### config.mk
export PLATFORM = asap7
export DESIGN_NAME = dmem_arbiter
export DESIGN_NICKNAME = d
export VERILOG_FILES = /design/src/rtl/dmem_arbiter.sv
export SDC_FILE = /design/constraint.sdc
export NUM_CORES = 1
export LEC_CHECK = 0
export BUFFER_PORTS_ARGS = -buffer_cell BUFx4_ASAP7_75t_R
export CAP_MARGIN = 10
export CELL_PAD_IN_SITES_DETAIL_PLACEMENT = 0
export CELL_PAD_IN_SITES_GLOBAL_PLACEMENT = 1
export CORE_MARGIN = 0.5
export CORE_UTILIZATION = 17
export CORNER = BC
export CTS_CLUSTER_DIAMETER = 40
export CTS_CLUSTER_SIZE = 40
export DETAILED_ROUTE_END_ITERATION = 10
export GPL_TIMING_DRIVEN = 0
export PLACE_DENSITY = 0.87
export REMOVE_ABC_BUFFERS = 1
export SLEW_MARGIN = 20
export SYNTH_ARGS = -nofsm -noshare
export SYNTH_HDL_FRONTEND = slang
export SYNTH_SLANG_ARGS = --single-unit
### constraint.sdc
# times in ps, capacitances in fF
create_clock -name clk -period 248 [get_ports clk]
set_input_delay 49.6 -clock clk [delete_from_list [all_inputs] [get_ports clk]]
set_output_delay 49.6 -clock clk [all_outputs]
set_load 2 [all_outputs]
### src/rtl/dmem_arbiter.sv
// Round-robin arbiter sharing the single-port data memory between the CPU (requester 0)
// and a loader/debug port (requester 1). It supports bounded locks and routes read returns.
module dmem_arbiter #(
    parameter int AW       = 32,
    parameter int DW       = 32,
    parameter int MAX_LOCK = 8
) (
    input  logic          clk,
    input  logic          reset,
    input  logic          r0_req,
    input  logic          r1_req,
    input  logic          r0_we,
    input  logic          r1_we,
    input  logic          r0_lock,
    input  logic          r1_lock,
    input  logic [AW-1:0] r0_addr,
    input  logic [AW-1:0] r1_addr,
    input  logic [DW-1:0] r0_wdata,
    input  logic [DW-1:0] r1_wdata,
    output logic          r0_gnt,
    output logic          r1_gnt,
    output logic          r0_rvalid,
    output logic          r1_rvalid,
    output logic [DW-1:0] r0_rdata,
    output logic [DW-1:0] r1_rdata,
    output logic          mem_en,
    output logic          mem_we,
    output logic [AW-1:0] mem_addr,
    output logic [DW-1:0] mem_wdata,
    input  logic [DW-1:0] mem_rdata
);

    localparam int CW = $clog2(MAX_LOCK + 1);
    localparam logic [CW:0] LOCK_LIM = (CW+1)'(MAX_LOCK);

    typedef enum logic {OWN_NONE, OWN_HELD} own_state_e;

    own_state_e    own_state, own_state_n;
    logic          own_id, own_id_n;
    logic          prio, prio_n;
    logic [CW-1:0] lock_cnt, lock_cnt_n;
    logic          rd_pend_v, rd_pend_v_n;
    logic          rd_pend_id, rd_pend_id_n;

    logic          gnt0, gnt1, any_gnt, gnt_id, g_lock, g_we;
    logic [CW:0]   cnt_inc;

    // Grant selection; everything is held off while reset is asserted.
    always_comb begin
        gnt0 = 1'b0;
        gnt1 = 1'b0;
        if (reset) begin
            if (own_state == OWN_HELD) begin
                if (own_id) gnt1 = r1_req;
                else        gnt0 = r0_req;
            end else if (r0_req && r1_req) begin
                if (prio) gnt1 = 1'b1;
                else      gnt0 = 1'b1;
            end else begin
                gnt0 = r0_req;
                gnt1 = r1_req;
            end
        end
    end

    assign any_gnt = gnt0 | gnt1;
    assign gnt_id  = gnt1;
    assign g_lock  = gnt1 ? r1_lock : r0_lock;
    assign g_we    = gnt1 ? r1_we : r0_we;
    assign cnt_inc = {1'b0, lock_cnt} + (CW+1)'(1);

    always_comb begin
        own_state_n  = own_state;
        own_id_n     = own_id;
        prio_n       = prio;
        lock_cnt_n   = lock_cnt;
        rd_pend_v_n  = any_gnt & ~g_we;
        rd_pend_id_n = gnt_id;
        if (any_gnt) begin
            if (g_lock && (cnt_inc < LOCK_LIM)) begin
                own_state_n = OWN_HELD;
                own_id_n    = gnt_id;
                lock_cnt_n  = cnt_inc[CW-1:0];
            end else begin
                // Voluntary unlock, plain grant, or lock budget exhausted.
                own_state_n = OWN_NONE;
                lock_cnt_n  = '0;
                prio_n      = ~gnt_id;
            end
        end else if (own_state == OWN_HELD) begin
            // Owner dropped its request: release and hand priority to the other side.
            own_state_n = OWN_NONE;
            lock_cnt_n  = '0;
            prio_n      = ~own_id;
        end
    end

    always_ff @(posedge clk or negedge reset) begin
        if (!reset) begin
            own_state  <= OWN_NONE;
            own_id     <= 1'b0;
            prio       <= 1'b0;
            lock_cnt   <= '0;
            rd_pend_v  <= 1'b0;
            rd_pend_id <= 1'b0;
        end else begin
            own_state  <= own_state_n;
            own_id     <= own_id_n;
            prio       <= prio_n;
            lock_cnt   <= lock_cnt_n;
            rd_pend_v  <= rd_pend_v_n;
            rd_pend_id <= rd_pend_id_n;
        end
    end

    assign r0_gnt    = gnt0;
    assign r1_gnt    = gnt1;
    assign mem_en    = any_gnt;
    assign mem_we    = any_gnt & g_we;
    assign mem_addr  = gnt1 ? r1_addr : (gnt0 ? r0_addr : '0);
    assign mem_wdata = gnt1 ? r1_wdata : (gnt0 ? r0_wdata : '0);

    assign r0_rvalid = reset & rd_pend_v & ~rd_pend_id;
    assign r1_rvalid = reset & rd_pend_v & rd_pend_id;
    assign r0_rdata  = mem_rdata;
    assign r1_rdata  = mem_rdata;

endmodule

* After elaboration in Yosys (flattened, before gate mapping) *
Cells that the tools add are included.

storage, ports and cells
  flip-flop bits (word level) = 9
  bits in latches = 0
  RAM bits = 0
  bits in read-only memories = 0
  bits of input ports = 168
  word-level logic and storage cells = 48
  memories = 0

cells by class
  add/sub/neg operators = 1
  multipliers = 0
  divide/modulo/power cells = 0
  order comparisons = 1
  equality and inequality tests = 1
  shifts and indexed selects = 0
  muxes and demuxes = 24
  bitwise gates (word level) = 10
  reduce and logical (&&, ||, !) cells = 5

operators by type and width
  cell                                                count
  2-to-1 mux 32 bit                                   4
  2-to-1 mux 1 bit                                    17
  2-to-1 mux 4 bit                                    3
  adder 4 x 1 -> 5 bit, second input constant         1
  bitwise AND 1 bit                                   5
  < comparator 5 x 4 -> 1 bit, second input constant  1
  inverter 1 bit                                      4
  AND reduction 2 bit                                 2
  logical AND 1 bit                                   2
  inequality test 2 bit, second input constant        1
  nonzero test 2 bit                                  1
  OR 1 bit                                            1

* Depth between registers and ports, before layout *
Gate-level depths: netlist of run 1.

  depth after elaboration = 8
  mapped depth = 5

* Worst setup path before layout of run 1 *
Ideal clock, no wire load.

  path kind = reg2out
  start point = register own_state
  end point = output port mem_addr[24]
  data arrival time = 171.5 ps
  data required time = 198.4 ps
  path slack = 26.9 ps
  stages on the path, launching flop included = 6
  cells stage by stage = DFFASRHQNx1 > INVx1 > AOI211x1 > BUFx2 > BUFx2 > AO22x1

between the ends
  cells in the longest elaborated chain, start to end = 4
  elaborated cells on any way between the ends = 6

ends and longest elaborated chain
  what                      line  RTL
  start: declaration        38    own_state_e own_state, own_state_n;
  start signal: assignment  107   own_state <= own_state_n;
  2-to-1 mux 1 bit          53    if (own_state == OWN_HELD) begin
  2-to-1 mux 1 bit          52    if (reset) begin
  2-to-1 mux 32 bit         120   assign mem_addr = gnt1 ? r1_addr : (gnt0 ? r0_addr : '0);
  2-to-1 mux 32 bit (*)     120
  end: declaration          28    output logic [AW-1:0] mem_addr,

Mark *: on every way between the ends. The rest lies on a longest branch, timed or not.

* Worst setup path after layout of run 1 *
  start point = register own_state
  end point = output port mem_wdata[24]

between the ends
  cells in the longest elaborated chain, start to end = 4
  elaborated cells on any way between the ends = 6

ends and longest elaborated chain
  what                   line  RTL
  2-to-1 mux 1 bit       53
  2-to-1 mux 1 bit       52
  2-to-1 mux 32 bit      121   assign mem_wdata = gnt1 ? r1_wdata : (gnt0 ? r0_wdata : '0);
  2-to-1 mux 32 bit (*)  121
  end: declaration       29    output logic [DW-1:0] mem_wdata,

Marks and branches as above.

==> impl_results.md, run 1 <==
* Outcome: complete, but fails checks
* MaxCap Viol Count at 0
* Final ANT Viol Nets at 0
* Filler cells at 561
* Mapped Cells at 190
* Worst slew pin tran at 54.0 ps
* CTS tree: built
* Setup ws final at -8.78 ps
* Vias in the first global route at 2,951
* Leakage power at 33.0 nW
* Io pins at 302
* RSZ-0062 raised after global routing: yes
* DP Area at 39.2 sq um
* Worst slew margin at 0.831
* Clock buffer depth at 2
* Global-route wire length before repair at 1.98 mm
* Post-CTS Hold Buffers at 0
* Routed len/inst at between 3 and 4 microns
* H-tree depth at 1
* P per Cell Area at roughly 13,000 nW/um^2
* Final setup fails at between 60 and 70
* Final net count at between 500 and 600
* Commonest cells after routing, fill and taps aside: 142 x BUFx4, 76 x BUFx6f, 66 x AO22x2
* Max rail drop VDD at 5.00 mV
* Critical Path Start Type: register
* Final period utilization at 1.04
* Antenna cells at 0
* Commonest non-fill, non-tap cell in the layout: BUFx4
* Routed length on M4 at 312 microns
* Pins Over Slew Limit at 0
* Pre-antenna DRT Iters at 3
* Overflow after GRT at 0
* Setup TNS at -399 ps
* Via density at 6.38
* Via count at 2,755
* # clock sinks at 8
* Gpl congestion at ~0.59
* F_max at around 3900 MHz
* Register area at 3.03 sq um
* M3 WL at ~400 microns
* Largest net degree at the start of global routing at 19
* Crit-path max FO at 7
* CP Data Required Time at 198 ps
* Worst Reg-to-Reg Cells at 8
* Clock root cell: BUFx4
* DR iter-0 viols at 16
* Area growth syn-to-layout at 123%
* Die Ht at 12.0 microns
* Yosys warns at 1
* Final instance area at 46.2 sq um
* Port Buffers at 205
* Overall die width at 12.0 microns
* TritonCTS Buffers at 3
* DRT Wirelength at 1.44 mm
* Row count at 40
* Fraction of layout cells with a size suffix above 1 at 0.872
* Reg clk slew, reported paths at 9 ps
* Count of cell types in the netlist at 20
* Seq cells post-synth at 8
* Share of the yosys chip area belonging to registers at 0.146
* Latest clock arrival within the worst-skew pair at 34 ps
* DP HPWL at 1.21 mm
* Core Box Area at around 120 sq um
* Synth Cell Area at 20.7 sq um
* Crit path kind: register to primary output
* Worst Path Arrival at 207 ps
* Die ar. at 145 sq um
* Mapped Avg Cell Area at 0.109 sq um
* WL M2 at 394 microns
* Period minus WS final at 257 ps
* Failing checks: setup timing
* Drt drc at 0
* Worst Setup End Kind: primary output
* Worst hold-check path type: input port to async pin
* Clock Skews at 0.810 ps
* Multi-input logic area at 12.9 sq um
* Initial Utilization at 0.175
* GRT Resource Usage Total at 0.117
* Final Hold Viols at 0
## cells in the mapped netlist (all sizes together)
| master | number | area (sq um) |
|---|---|---|
| DFFASRHQN | 8 | 3.03 |
| AND3 | 4 | 0.350 |
| AND2 | 1 | 0.0875 |
| BUF | 78 | 5.69 |
| OR3 | 3 | 0.262 |
| TIEHI | 1 | 0.0437 |
| OA211 | 2 | 0.233 |
| AO22 | 66 | 8.68 |
| OR2 | 1 | 0.0875 |
| OAI22 | 2 | 0.292 |
| AO32 | 1 | 0.117 |
| AND4 | 1 | 0.102 |
| NOR2 | 2 | 0.175 |
| OA222 | 1 | 0.175 |
| OA21 | 2 | 0.204 |
| AO21 | 2 | 0.175 |
| INV | 9 | 0.394 |
| AOI211 | 1 | 0.175 |
| NAND2 | 5 | 0.437 |
## cell type report
| cell class | instances | area share |
|---|---|---|
| repair buffers | 227 | 0.583 |
| multi-input cells | 97 | 0.278 |
| flip-flops and latches | 8 | 0.0657 |
| well taps | 80 | 0.0505 |
| inverters | 9 | 0.00853 |
| tie cells | 8 | 0.00758 |
| clock buffers | 3 | 0.00663 |
## timing repair
item	CTS	global route
cloned	8	0
endpoints found under the setup margin	70	66
setup buffers	10	3
resized for setup	204	13
pin swaps	53	12
## critical path, stage by stage (launching register included)
cell and delay [ps]:
DFFASRHQNx1 50, INVx1 14, AOI211x1 28, BUFx6f 25
BUFx6f 17, AO22x2 20, BUFx6f 13
## worst paths after layout
path | start | end | slack (ps)
max in group asynchronous | reset | rd_pend_v | 221
worst max register to register | own_state | lock_cnt[2] | 20
worst min-delay path | reset | rd_pend_id | 15
worst min register to register | own_id | own_id | 58
worst max-delay path | own_state | mem_wdata[24] | -9
min in group clk | r1_we | rd_pend_v | 26
## where the power goes
part | internal (W) | leakage, nW | switching, W
registers | 0.0000561 | 0.868 | 0.0000132
clock network | 0.0000287 | 0.228 | 0.0000153
logic | 0.000302 | 31.9 | 0.000164
total | 0.000387 | 33.0 | 0.000192
## layer usage
layer / global-route usage / part of all wire / vias up
M6: 0.0469 / 0.042 / 12
M2: 0.182 / 0.27 / 1260
M5: 0.114 / 0.17 / 33
M3: 0.145 / 0.28 / 305
M1: - / - / 966
M7: 0.0189 / 0.018 / -
M4: 0.123 / 0.22 / 179
## state kept, by name (all words and copies together), names as in the netlist
signal and flops:
prio 1, lock_cnt 3, rd_pend_v 1, own_id 1, own_state 1, rd_pend_id 1
## kinds of logic (layout without fill, tap and decap cells)
group           count (synthesis)  in the layout  share of synthesized area
other cells                     1              8                    0.00211
compound gates                 77             80                      0.485
simple gates                   17             17                     0.0725
flops                           8              8                      0.146
buf+inv                        87            239                      0.294
## per-stage QoR
step | util | setup slack, ps | total power, W | cells | hold slack [ps]
4_1_cts | 0.385 | -8.70 | 0.000567 | 429 | 15.6
3_5_place_dp | 0.331 | -31.9 | 0.000402 | 408 | 45.5
3_3_place_gp | 0.326 | -148 | 0.000402 | 404 | 43.9
2_1_floorplan | - | -86.9 | 0.000208 | 119 | 32.7
6_report | 0.390 | -8.78 | 0.000579 | 432 | 15.4
5_1_grt | 0.390 | -16.4 | 0.000599 | 432 | 14.4
(Power assumes the default switching activity.)
==> run 2, diff against run 1 <==
- MAX_ROUTING_LAYER: default -> M5
- PLACE_DENSITY: 0.87 -> 0.8
- SKIP_CTS_REPAIR_TIMING: default -> 1
==> impl_results.md, run 2 (synthesized netlist as in run 1, its figures left out) <==
* Crit-path slowest cell: DFFASRHQNx1
* Gpl congestion at 0.672 (+14%)
* DP HPWL at 1.05 mm (-13%)
* Routed length on M4 at 317 microns (+1.6%)
* Largest register FFs at 3 (unchanged)
* Filler cells at 580 (+3.4%)
* Commonest non-fill, non-tap cell in the layout: BUFx4
* F_max at 3790 MHz (-2.6%)
* Final Hold Viols at 0 (unchanged)
* Worst Setup End Kind: primary output
* P per Cell Area at 12,100 nW/um^2 (-3.2%)
* RSZ-0062 raised after global routing: yes
* Pins Over Slew Limit at 0 (unchanged)
* Worst Reg-to-Reg Cells at 6 (-2)
* DR iter-0 viols at 29 (+13)
* Switching share of total power at 0.334 (+0.00162)
* Comb power frac at 0.785 (-0.019)
* Reg2reg setup slack at 29 ps (+10 ps)
* Commonest cells after routing, fill and taps aside: 164 x BUFx4, 38 x AO22x1, 30 x BUFx6f
* Reg clk slew, reported paths at 9 ps (about the same)
* H-tree depth at 1 (unchanged)
* Clock root cell: BUFx4
* CTS tree: built
* Worst Path Arrival at 214 ps (+7 ps)
* Clock power share at 0.082 (+0.006)
* NetSw at 0.000181 W (-5.8%)
* Max rail drop VDD at 4.51 mV (-9.7%)
* WL M2 at 393 microns (-0.25%)
* Largest net degree at the start of global routing at 72 (+53)
* CP most frequent cell: BUFx6f
* Largest Register: lock_cnt
* Dpl cells at 408 (unchanged)
* Clock Skews at 0.705 ps (-0.106 ps)
* Power Total at 0.000543 W (-6.3%)
* Clock buffer depth at 2 (unchanged)
* Worst slew margin at 0.844 (+0.0124)
* Routed len/inst at 2.95 microns (-12%)
* Critical Path Start Type: register
* Initial Utilization at 0.175 (unchanged)
* Via count at 2,812 (+2.1%)
* Antenna cells at 0 (unchanged)
* Core Box Area at 118 sq um (unchanged)
* Post-Layout Cell Count at 432 (unchanged)
* Worst slew pin tran at 50.0 ps (-3.97 ps)
* Failing checks: setup timing
* Drt drc at 0 (unchanged)
* Critical R2R Launch: own_state
* RR Endpoint: prio
* Crit path kind: register to primary output
* Worst hold-check path type: input port to async pin
* Period minus WS final at 264 ps (+6.89 ps)
* Latest clock arrival within the worst-skew pair at 34 ps (about the same)
* Overall die width at 12.0 microns (unchanged)
* CP delay by family, top: buffers and inverters
* GRT Resource Usage Total at 0.119 (+0.00182)
* Final setup fails at 66 (+3.1%)
* Global-route wire length before repair at 1.61 mm (-19%)
* Crit-path max cell delay at 48 ps (-2 ps)
* Final net count at 522 (unchanged)
* Crit-path max FO at 9 (+2)
* Pre-antenna DRT Iters at 5 (+2)
* Area growth syn-to-layout at 116%
* Internal power at 0.000361 W (-6.5%)
* Critical path buffer and inverter count at 4 (unchanged)
* Crit-path cells: AND3x1 > AOI211x1 > BUFx6f > BUFx12f > BUFx6f > AO22x1 > BUFx4
* Overflow after GRT at 0 (unchanged)
* DRT Wirelength at 1.27 mm (-12%)
* Final period utilization at 1.06 (+0.0278)
* TritonCTS Buffers at 3 (unchanged)
* Die Ht at 12.0 microns (unchanged)
* Flop pwr share at 0.133 (+0.013)
* Outcome: complete, but fails checks
* Via density at 6.51 (+2.1%)
* Die ar. at 145 sq um (unchanged)
* Io pins at 302 (unchanged)
* Port Buffers at 205 (unchanged)
* MaxCap Viol Count at 0 (unchanged)
* Setup ws final at -15.7 ps (-6.89 ps)
* # clock sinks at 8 (unchanged)
* M3 WL at 367 microns (-8.5%)
* Final ANT Viol Nets at 0 (unchanged)
* CP Data Required Time at 198 ps (about the same)
* Row count at 40 (unchanged)
* Fraction of layout cells with a size suffix above 1 at 0.761 (-0.111)
* Leakage power at 30.0 nW (-9.2%)
* Vias in the first global route at 2,786 (-5.6%)
==> run 2: metal layers <==
| metal | GRT usage | part of all wire |
|---|---|---|
| M2 | 0.162 | 0.31 |
| M3 | 0.102 | 0.29 |
| M4 | 0.128 | 0.25 |
| M5 | 0.0836 | 0.15 |
| M6 | - | 0 |
| M7 | - | 0 |
==> run 2: cell type report <==
cell class	instances	area, sq um	share of cell area
inverters	9	0.394	0.00880
well taps	80	2.33	0.0522
flip-flops and latches	8	3.03	0.0678
multi-input cells	97	12.2	0.274
clock buffers	3	0.306	0.00685
tie cells	8	0.350	0.00783
repair buffers	227	26.1	0.583
==> run 2: worst max path at each step <==
| stage | start | slack (ps) | end | cells past startpoint |
|---|---|---|---|---|
| 6_report | own_state | -16 | mem_wdata[29] | 7 |
| 5_1_grt | own_state | -20 | mem_addr[6] | 7 |
| 4_1_cts | own_state | -58 | mem_addr[13] | 4 |
| 3_5_place_dp | reset | -33 | mem_wdata[28] | 5 |
| 3_3_place_gp | own_state | -151 | mem_addr[12] | 4 |
| 2_1_floorplan | own_state | -87 | lock_cnt[2] | 5 |
==> run 2: per-stage QoR <==
| step | TNS [ps] | util | cell area, sq um | hold WS [ps] | setup slack (ps) |
|---|---|---|---|---|---|
| after floorplan | -5663 | - | 15.3 | 32.7 | -86.9 |
| after global placement | -10738 | 0.326 | 38.6 | 44.2 | -151 |
| after detailed placement | -2045 | 0.331 | 39.2 | 44.7 | -33.4 |
| after CTS | -3724 | 0.333 | 39.5 | 15.3 | -58.4 |
| after global routing | -927 | 0.378 | 44.7 | 15.4 | -20.4 |
| final | -613 | 0.378 | 44.7 | 15.7 | -15.7 |
==> run 2: power groups by stage <==
stage	Sequential, W	Combinational, W	Clock, W
finish	0.0000721	0.000426	0.0000444
global route	0.0000728	0.000441	0.0000456
CTS	0.0000741	0.000327	0.0000447
detailed placement	0.0000747	0.000326	0
global placement	0.0000739	0.000327	0
floorplan	0.0000718	0.000137	0
==> run 3, diff against run 2 <==
- CORE_MARGIN: 0.5 -> default
==> impl_results.md, run 3 (synthesized netlist as in run 1, its figures left out) <==
* Outcome: complete, but fails checks
* Failing checks: setup timing
* CP Data Required Time at 198 ps (about the same)
* Largest net degree at the start of global routing at 72 (unchanged)
* DP HPWL at 1.12 mm (+6.5%)
* Core Box Area at 118 sq um (unchanged)
* Final period utilization at 1.04 (-0.0200)
* Worst hold-check path type: input port to async pin
* Clock power share at 0.079 (-0.003)
* Overflow after GRT at 0 (unchanged)
* Largest Register: lock_cnt
* Via count at 2,783 (-1.0%)
* Setup TNS at -448 ps (+165 ps)
* Vias in the first global route at 2,702 (-3.0%)
* Final core utilization at 0.388 (+0.00985)
* Crit-path max FO at 8 (-1)
* Internal power at 0.000377 W (+4.2%)
* Latest clock arrival within the worst-skew pair at 34 ps (about the same)
* Crit path kind: register to primary output
* Routed length on M4 at 409 microns (+29%)
* NetSw at 0.000190 W (+4.9%)
* Reg clk slew, reported paths at 9 ps (about the same)
* TritonCTS Buffers at 3 (unchanged)
* Worst slew margin at 0.864 (+0.0202)
* CTS tree: built
* Die ar. at 170 sq um (+17%)
* Leakage power at 31.5 nW (+5.2%)
* Pins Over Slew Limit at 0 (unchanged)
* GRT Resource Usage Total at 0.108 (-0.0104)
* Post-place setup slack at -37.9 ps (-4.43 ps)
* M3 WL at 409 microns (+11%)
* Via density at 6.33 (-2.8%)
* Clock Skews at 0.798 ps (+0.0929 ps)
* Commonest non-fill, non-tap cell in the layout: BUFx4
* DRT Wirelength at 1.38 mm (+8.6%)
* Clock root cell: BUFx4
* Switching share of total power at 0.335 (+0.00140)
* Initial Utilization at 0.175 (unchanged)
* Flop pwr share at 0.126 (-0.007)
* Row count at 40 (unchanged)
* Io pins at 302 (unchanged)
* Drt drc at 0 (unchanged)
* Largest register FFs at 3 (unchanged)
* Overall die width at 13.0 microns (+8.3%)
* Comb power frac at 0.795 (+0.010)
* Setup ws final at -10.7 ps (+4.96 ps)
* Period minus WS final at 259 ps (-4.96 ps)
* Gpl congestion at 0.672 (about the same)
* H-tree depth at 1 (unchanged)
* P per Cell Area at 12,400 nW/um^2 (+1.8%)
* Max rail drop VDD at 4.28 mV (-5.2%)
* Critical Path Start Type: register
* DR iter-0 viols at 18 (-38%)
* Area growth syn-to-layout at 122%
* Fraction of layout cells with a size suffix above 1 at 0.817 (+0.0553)
* Top sig layer: M5
* RSZ-0062 raised after global routing: yes
* # clock sinks at 8 (unchanged)
* Final setup fails at 60 (-9.1%)
* MaxCap Viol Count at 0 (unchanged)
* Pre-antenna DRT Iters at 3 (-2)
* Worst Setup End Kind: primary output
* Dpl cells at 408 (unchanged)
* Worst slew pin tran at 43.5 ps (-6.48 ps)
* Final net count at 530 (+1.5%)
* Post-Layout Cell Count at 440 (+1.9%)
* Worst Path Arrival at 209 ps (-5 ps)
* Global-route wire length before repair at 1.65 mm (+2.8%)
* Clock buffer depth at 2 (unchanged)
* Antenna cells at 0 (unchanged)
* Final ANT Viol Nets at 0 (unchanged)
* F_max at 3870 MHz (+1.9%)
* WL M2 at 420 microns (+6.9%)
* Die Ht at 13.0 microns (+8.3%)
* Commonest cells after routing, fill and taps aside: 165 x BUFx4, 46 x AO22x2, 44 x BUFx6f
* Routed len/inst at 3.14 microns (+6.7%)
* Final Hold Viols at 0 (unchanged)
* Port Buffers at 205 (unchanged)
run 3: final timing paths:
path	start	end	slack [ps]	cells past startpoint
min in group clk	r0_we	rd_pend_v	25	2
max	prio	mem_wdata[1]	-11	7
max in group asynchronous	reset	lock_cnt[2]	222	1
min	reset	own_state	15	1
min reg2reg	own_id	own_id	46	1
max reg2reg	own_state	prio	15	7
run 3: per-stage QoR:
stage               hold WS [ps]  total power (W)  cell area (sq um)
floorplan                   32.7         0.000208               15.3
global placement            43.9         0.000402               38.6
detailed placement          45.1         0.000402               39.2
CTS                         15.4         0.000447               39.5
global route                14.3         0.000586               45.9
finish                      15.3         0.000567               45.9
run 3: worst max-delay path, cell delays in order, from the launching register on:
cell and delay (ps):
DFFASRHQNx1 48, AND3x1 23, AOI211x1 12, BUFx6f 23, BUFx12f 16, BUFx12f 15, AO22x2 20, BUFx6f 13
run 3: final cells by class:
| class | instances | area [sq um] |
|---|---|---|
| fill | 591 | 72.5 |
| timing repair buffer | 233 | 26.8 |
| multi-input combinational | 99 | 12.7 |
| sequential | 8 | 3.03 |
| tap | 80 | 2.33 |
| inverter | 9 | 0.394 |
| tie | 8 | 0.350 |
| clock buffer | 3 | 0.306 |
run 3: power by group through the flow:
stage	registers (W)	clock network, W	logic (W)
floorplan	0.0000718	0	0.000137
global placement	0.0000739	0	0.000328
detailed placement	0.0000739	0	0.000328
CTS	0.0000736	0.0000452	0.000329
global route	0.0000725	0.0000474	0.000466
finish	0.0000716	0.0000446	0.000451
run 3: metal layers:
layer / up-vias / GRT usage
M1: 986 / -
M5: 0 / 0.0541
M4: 210 / 0.132
M7: - / -
M2: 1282 / 0.147
M3: 305 / 0.0979
M6: 0 / -
